$ cat config.mk
export PLATFORM = asap7
export DESIGN_NAME = encoder_fixed_point_serial
export DESIGN_NICKNAME = d
export VERILOG_FILES = /design/src/rtl/encoder_fixed_point_serial_pkg.sv /design/src/rtl/encoder_fixed_point_serial_mac.sv /design/src/rtl/encoder_fixed_point_serial.sv
export SDC_FILE = /design/constraint.sdc
export NUM_CORES = 2
export LEC_CHECK = 0
export BUFFER_PORTS_ARGS = -buffer_cell BUFx4_ASAP7_75t_R
export CAP_MARGIN = 40
export CORE_ASPECT_RATIO = 1.1
export CORE_MARGIN = 1
export CORE_UTILIZATION = 57
export CORNER = TC
export CTS_CLUSTER_DIAMETER = 50
export DETAILED_ROUTE_END_ITERATION = 8
export GPL_TIMING_DRIVEN = 0
export PLACE_DENSITY = 0.82
export SLEW_MARGIN = 30
export SYNTH_ARGS = -nofsm -noshare
export SYNTH_HDL_FRONTEND = slang
export SYNTH_SLANG_ARGS = --single-unit
$ cat constraint.sdc
# times in ps, capacitances in fF
create_clock -name clk -period 2620 [get_ports clk]
set_input_delay 0 -clock clk [delete_from_list [all_inputs] [get_ports clk]]
set_output_delay 0 -clock clk [all_outputs]
set_load 2 [all_outputs]
$ cat src/rtl/encoder_fixed_point_serial_pkg.sv
// Shared definitions for the serial fixed-point encoder: word format,
// FSM state encodings and common Q8.8 constants.
package encoder_fixed_point_serial_pkg;

  localparam int BITSIZE_DEF = 16;
  localparam int FRAC_DEF    = 8;

  typedef enum logic [1:0] {
    IDLE = 2'd0,
    MAC  = 2'd1,
    DONE = 2'd2
  } state_t;

  localparam logic [15:0] ONE  = 16'h0100;
  localparam logic [15:0] HALF = 16'h0080;

endpackage

$ cat src/rtl/encoder_fixed_point_serial_mac.sv
// Combinational multiply-accumulate: sum = acc + trunc((a*b) >>> FRAC),
// all arithmetic wraps at BITSIZE bits to match the decoder's chain.
module encoder_fixed_point_serial_mac
  import encoder_fixed_point_serial_pkg::*;
#(
  parameter int BITSIZE = BITSIZE_DEF,
  parameter int FRAC    = FRAC_DEF
) (
  input  logic signed [BITSIZE-1:0] acc,
  input  logic signed [BITSIZE-1:0] a,
  input  logic signed [BITSIZE-1:0] b,
  output logic signed [BITSIZE-1:0] sum
);

  localparam int PW = 2 * BITSIZE;

  logic signed [PW-1:0] prod;

  assign prod = PW'(a) * PW'(b);
  // Floor shift, then keep the low word exactly like fixed_point_multiply.
  assign sum  = acc + BITSIZE'(prod >>> FRAC);

endmodule

$ cat src/rtl/encoder_fixed_point_serial.sv
// Serial encoder layer z = W*x + b using one time-multiplexed MAC unit.
// state | meaning
// IDLE  | ready for a new vector
// MAC   | one product per edge, i over inputs, j over outputs
// DONE  | result valid, waiting for out_ready
module encoder_fixed_point_serial
  import encoder_fixed_point_serial_pkg::*;
#(
  parameter int N_input  = 9,
  parameter int M_output = 2,
  parameter int BITSIZE  = BITSIZE_DEF,
  parameter int FRAC     = FRAC_DEF
) (
  input  logic                            clk,
  input  logic                            reset,
  input  logic                            in_valid,
  output logic                            in_ready,
  input  logic [N_input*BITSIZE-1:0]          x,
  input  logic [N_input*M_output*BITSIZE-1:0] w,
  input  logic [M_output*BITSIZE-1:0]         b,
  output logic                            out_valid,
  input  logic                            out_ready,
  output logic [M_output*BITSIZE-1:0]     out
);

  localparam int IW = (N_input  > 1) ? $clog2(N_input)  : 1;
  localparam int JW = (M_output > 1) ? $clog2(M_output) : 1;
  localparam logic [IW-1:0] I_LAST = IW'(N_input - 1);
  localparam logic [JW-1:0] J_LAST = JW'(M_output - 1);

  state_t state_q, state_d;

  logic [N_input*BITSIZE-1:0]          x_reg;
  logic [N_input*M_output*BITSIZE-1:0] w_reg;
  logic [M_output*BITSIZE-1:0]         b_reg;
  logic [IW-1:0]      i_q;
  logic [JW-1:0]      j_q, j_inc;
  logic [BITSIZE-1:0] acc_q, acc_next;

  logic [BITSIZE-1:0] x_arr   [N_input];
  logic [BITSIZE-1:0] w_arr   [M_output][N_input];
  logic [BITSIZE-1:0] b_arr   [M_output];
  logic [BITSIZE-1:0] out_arr [M_output];

  for (genvar gi = 0; gi < N_input; gi++) begin : g_x
    assign x_arr[gi] = x_reg[gi*BITSIZE +: BITSIZE];
    for (genvar gj = 0; gj < M_output; gj++) begin : g_w
      assign w_arr[gj][gi] = w_reg[(gj*N_input+gi)*BITSIZE +: BITSIZE];
    end
  end

  for (genvar gj = 0; gj < M_output; gj++) begin : g_out
    assign b_arr[gj] = b_reg[gj*BITSIZE +: BITSIZE];
    assign out[gj*BITSIZE +: BITSIZE] = out_arr[gj];
  end

  assign j_inc = j_q + 1'b1;

  encoder_fixed_point_serial_mac #(
    .BITSIZE(BITSIZE),
    .FRAC   (FRAC)
  ) u_mac (
    .acc(acc_q),
    .a  (x_arr[i_q]),
    .b  (w_arr[j_q][i_q]),
    .sum(acc_next)
  );

  assign in_ready  = (state_q == IDLE);
  assign out_valid = (state_q == DONE);

  always_ff @(posedge clk or posedge reset) begin
    if (reset) state_q <= IDLE;
    else       state_q <= state_d;
  end

  always_comb begin
    state_d = state_q;
    case (state_q)
      IDLE: if (in_valid) state_d = MAC;
      MAC:  if (i_q == I_LAST && j_q == J_LAST) state_d = DONE;
      DONE: if (out_ready) state_d = IDLE;
      default: state_d = IDLE;
    endcase
  end

  always_ff @(posedge clk or posedge reset) begin
    if (reset) begin
      x_reg <= '0;
      w_reg <= '0;
      b_reg <= '0;
      i_q   <= '0;
      j_q   <= '0;
      acc_q <= '0;
      for (int k = 0; k < M_output; k++) out_arr[k] <= '0;
    end else begin
      case (state_q)
        IDLE: begin
          if (in_valid) begin
            x_reg <= x;
            w_reg <= w;
            b_reg <= b;
            acc_q <= b[BITSIZE-1:0];
            i_q   <= '0;
            j_q   <= '0;
          end
        end
        MAC: begin
          if (i_q != I_LAST) begin
            acc_q <= acc_next;
            i_q   <= i_q + 1'b1;
          end else begin
            out_arr[j_q] <= acc_next;
            i_q          <= '0;
            if (j_q != J_LAST) begin
              j_q   <= j_inc;
              acc_q <= b_arr[j_inc];
            end
          end
        end
        default: ;
      endcase
    end
  end

endmodule

# Word-level counts from Yosys, hierarchy flattened
# Index checks and enable logic that the tools add are counted.
# op_classes
n_eq_ne	9
reduce_logical	10
bitwise	4
n_addsub	3
n_mul	1
n_mux	30
order_cmp	4
# op_table
cell	n
144-bit 2-to-1 mux	3
16-bit 2-to-1 mux	11
16-bit binary-select mux with 4-bit select	2
32-bit bitwise mux	1
16-bit one-hot mux with 2 select lines	1
16-bit by 16-bit multiplier with 24-bit output	1
16-bit adder	1
16-bit demux with 1-bit select	1
3-bit AND reduction	3
4-bit 2-to-1 mux	2
4-bit one-hot mux with 2 select lines	1
2-bit 2-to-1 mux	3
2-bit != test (second input constant)	3
2-bit one-hot mux with 3 select lines	1
2-bit AND reduction	3
5-bit >= comparator (second input constant)	1
4-bit inverter with 5-bit output	1
4-bit by 1-bit adder with 4-bit output (second input constant)	1
4-bit == test (second input constant)	1
2-bit >= comparator (second input constant)	2
4-bit != test (second input constant)	1
1-bit inverter with 2-bit output	2
1-bit 2-to-1 mux	3
3-bit != test (second input constant)	1
10 further kinds	11
# totals
inputBits	468
out_inout_bits	34
wordCells	70
reg_bits	519

# Logic depth before layout (Yosys ltp)
# depth
word_depth	11
depth_mapped	43
mapped_depth_nobuf	36

# Hierarchy
# From an unflattened synthesis, not the netlist that was laid out.
# hier_totals
cells_unflattened	3687
hier_area_um2	502.354
# modules_own_cells
mod	cells_per_inst	seq_area_each_um2	area_per_inst_um2	n_inst
encoder_fixed_point_serial	2537	194.089	378.701	1
encoder_fixed_point_serial_mac	1150	0.000	123.653	1

# Least setup slack after synthesis
# No wires, ideal clock.
# synth_timing
path_type	register to register
start	register i_q[0]
end	register acc_q[11]
setup_ps	27.9
synth_period_minus_slack_ps	1508.4
stages_incl_launch_ff	41
arrival_time_ps	1480.5
path_slack_ps	1111.6
required_ps	2592.1
path_buffers	11
path_cell_list	DFFASRHQNx1 -> BUFx6f -> BUFx12f -> BUFx3 -> BUFx2 -> BUFx2 -> BUFx2 -> BUFx2 -> BUFx2 -> BUFx2 -> OA211x2 -> OR3x1 -> AO32x1 -> BUFx2 -> BUFx2 -> NAND2x1 -> FAx1 -> FAx1 -> [... 5 more ...] -> OR4x1 -> OA21x2 -> MAJx2 -> XOR2x2 -> FAx1 -> FAx1 -> NAND2x1 -> AOI21x1 -> AO21x1 -> OR4x1 -> AO211x2 -> AO31x2 -> AO21x1 -> MAJx2 -> OA21x2 -> XNOR2x1 -> OA211x2 -> AOI21x1
# synth_between
elab_chain_len	8
elab_cells_between_ends	14
cone_classes	1 x add/sub; 1 x mul; 2 x eq/ne; 8 x mux; 1 x bitwise; 1 x reduce/logical
# synth_rtl
element	line	text
start, declared	encoder_fixed_point_serial.sv:36	logic [IW-1:0] i_q;
start signal, assigned	encoder_fixed_point_serial.sv:111	i_q <= i_q + 1'b1;
4-bit inverter with 5-bit output (implied by the code)	encoder_fixed_point_serial.sv:64, encoder_fixed_point_serial.sv:65	
16-bit binary-select mux with 4-bit select, on equally long branches	encoder_fixed_point_serial.sv:64, encoder_fixed_point_serial.sv:65	
16-bit 2-to-1 mux, on equally long branches (2 in series)	encoder_fixed_point_serial.sv:64, encoder_fixed_point_serial.sv:65	
16-bit by 16-bit multiplier with 24-bit output	encoder_fixed_point_serial_mac.sv:19	assign prod = PW'(a) * PW'(b);
16-bit adder	encoder_fixed_point_serial_mac.sv:21	assign sum = acc + BITSIZE'(prod >>> FRAC);
16-bit 2-to-1 mux	encoder_fixed_point_serial.sv:109	if (i_q != I_LAST) begin
16-bit one-hot mux with 2 select lines	encoder_fixed_point_serial.sv:97	case (state_q)
end signal, assigned	encoder_fixed_point_serial.sv:103	acc_q <= b[BITSIZE-1:0];
end signal, assigned	encoder_fixed_point_serial.sv:110	acc_q <= acc_next;
end signal, assigned	encoder_fixed_point_serial.sv:117	acc_q <= b_arr[j_inc];
end, declared	encoder_fixed_point_serial.sv:38	logic [BITSIZE-1:0] acc_q, acc_next;
# Several ways; a longest one is shown, not always the timed one. The select of a mux whose other input is x is not followed.
# A chain may end at the register's enable or synchronous reset.

# Worst setup path in the final report
# Ends and elaborated chain as after synthesis.

==> flow_summary.json <==
{
  "die_y_um": 33.37,
  "holdWs_ps": -27.69,
  "tightest_slew_ps": 158.2,
  "path_clk_slew_ps": 22,
  "failed_checks": "negative hold slack",
  "gr-usage-m4": 0.08911,
  "finalSetupTns_ps": 0,
  "crit_arrival_ps": 1871,
  "fin_crit_sh": 0.6810,
  "cts.htree.levels": 1,
  "grt_setup_unrepaired": "false",
  "row_count": 115,
  "synthArstFlopShare": 1.000,
  "cts.path.max_buffers": 3,
  "start_kind": "flop",
  "vias": 61090,
  "drt_pass1_iterations": 7,
  "dp_hpwl_mm": 12.61,
  "top_usage_layer": "M3",
  "largest_register_ffs": 288,
  "grt_use_m2": 0.3971,
  "clock_latency_ps": 116,
  "crit_top_cell": "BUFx2",
  "wl_m2_mm": 4.746,
  "ant_nets": 0,
  "fmax_mhz": 560.4,
  "dr_wl_m4_mm": 5.254,
  "synth-compound-area-share": 0.2053,
  "wl_m3_mm": 11.52,
  "synth-seq-cells": 517,
  "core_area_um2": 883.6,
  "die_w_um": 30.52,
  "drv_cap": 0,
  "synth_cells": 3769,
  "synthFlopType": "DFFASRHQNx1",
  "synth-xor-area-share": 0.04740,
  "cp_max_fo": 10,
  "status": "finished with violations",
  "period_minus_slack_ps": 1784,
  "area_growth_pct": 51.91,
  "fill_cells": 1976,
  "routed_via_density": 8.243,
  "grt_pass1_wl_mm": 25.86,
  "cts.sinks": 517,
  "gp_congestion": 0.6655,
  "cts-root-buf": "BUFx8",
  "routed_wl_mm": 25.40,
  "worst_path_dominant_cell_family": "buffers and inverters",
  "use_m3": 0.4454,
  "fin_util": 0.8767,
  "finalMaxSlewViolations": 0,
  "grt_overflow": 0,
  "maxSlewHeadroom": 0.5057,
  "worst-path-buf-inv": 11,
  "cts_resized": 0,
  "stdcell_count": 7411,
  "num_antenna_cells": 0,
  "most-common-layout-cells": "2,512 x BUFx2, 522 x NAND2x1, 519 x OA21x2",
  "syn_area_per_cell_um2": 0.1353,
  "synth_comb_area_leader": "simple AND/OR/NAND/NOR gates",
  "die_area_um2": 1018,
  "nets": 7738,
  "crit_path_end_kind": "flop",
  "slowest_delay_ps": 99,
  "path_class": "reg2reg",
  "yosysSeqAreaShare": 0.3843,
  "grt_pass1_vias": 43610,
  "cp.required_ps": 2707,
  "grt_max_degree": 45,
  "grt_usage": 0.2078,
  "postCtsSetupRepairBufs": 0,
  "drive_above_1_share": 0.6261,
  "final_common_cell": "BUFx2",
  "min_path_type": "in2reg",
  "synthesis.area_um2": 510.0,
  "fin_skew_ps": 16.74,
  "crit_slowest_cell": "FAx1",
  "hold_viol": 29,
  "ios": 502,
  "io_buffers": 501,
  "wl_per_cell_um": 3.427,
  "first_iter_violations": 2420,
  "synth.distinct_cells": 52,
  "synthAdderAreaFrac": 0.07628,
  "synth_simple_gate_area_share": 0.2066,
  "cts_tree": "built",
  "numCtsBuffers": 29,
  "drc": 0,
  "dp_cells": 5089,
  "initial_utilization": 0.5771,
  "ys_warn_count": 1,
  "setup_viol": 0
}
worst paths after layout:
kind / cells after the start / from / end / slack [ps]
max: 40 / i_q[0]$_DFFE_PP0P_ / acc_q[11]$_DFFE_PP0P_ / 836
min reg2reg: 1 / acc_q[2]$_DFFE_PP0P_ / acc_q[2]$_DFFE_PP0P_ / 64
min: 5 / w[101] / w_reg[101]$_DFFE_PP0P_ / -28
min in group asynchronous: 7 / reset / out[17]$_DFFE_PP0P_ / 15
max in group asynchronous: 13 / reset / x_reg[6]$_DFFE_PP0P_ / 2305
max reg2reg: 40 / i_q[0]$_DFFE_PP0P_ / acc_q[11]$_DFFE_PP0P_ / 836
synthesized netlist by cell type (40+ instances only):
library cell,n,share of area
OA21x2,519,0.10
AO21x1,111,0.019
XOR2x2,40,0.013
NOR2x1,63,0.011
AND3x1,51,0.0087
AND2x2,237,0.041
OR2x2,218,0.037
NAND2x1,522,0.090
BUFx2,237,0.034
OA211x2,176,0.040
DFFASRHQNx1,517,0.38
OR3x1,75,0.013
FAx1,170,0.068
XNOR2x2,102,0.032
INVx1,503,0.043
cell families after synthesis:
logic type | after synthesis
AND/OR/NAND/NOR | 1192
AO/OA/AOI/OAI | 953
flip-flops | 517
buffers and inverters | 754
adder cells (fa/ha/maj) | 202
other | 1
XOR/XNOR | 150
metrics by stage:
stage               area, um2  worst slack, ps
global route            774.7            825.5
CTS                     684.3            903.4
global placement        592.1            718.0
detailed placement      597.4            904.5
floorplan               532.5             1112
finish                  774.7            835.7
routing by layer:
| metal | vias to the layer above | share of wire |
|---|---|---|
| M7 | - | 0.0059 |
| M6 | 63 | 0.010 |
| M5 | 341 | 0.14 |
| M4 | 3226 | 0.21 |
| M3 | 10640 | 0.45 |
| M2 | 28960 | 0.19 |
| M1 | 17850 | - |
cell type report:
class / instances / area, um2 / area share
tap: 288 / 8.398 / 0.01084
inverter: 504 / 22.10 / 0.02853
clock inverter: 13 / 1.720 / 0.002221
buffer: 250 / 18.74 / 0.02419
timing repair buffer: 2784 / 221.8 / 0.2863
clock buffer: 41 / 10.15 / 0.01310
sequential: 517 / 196.0 / 0.2530
tie: 517 / 22.61 / 0.02919
multi-input combinational: 2497 / 273.1 / 0.3526
timing repair:
item	CTS	global route
setup endpoints to repair	0	0
hold endpoints to repair	705	480
hold buffers	1030	1237
worst min-delay path: stages:
cell and delay, ps:
BUFx2 15, BUFx4 24, BUFx2 19, OA21x2 22
BUFx2 18
Power is left out: the tool's default activity adds up to more than one toggle a clock period on the data nets, which glitch-free logic cannot reach.
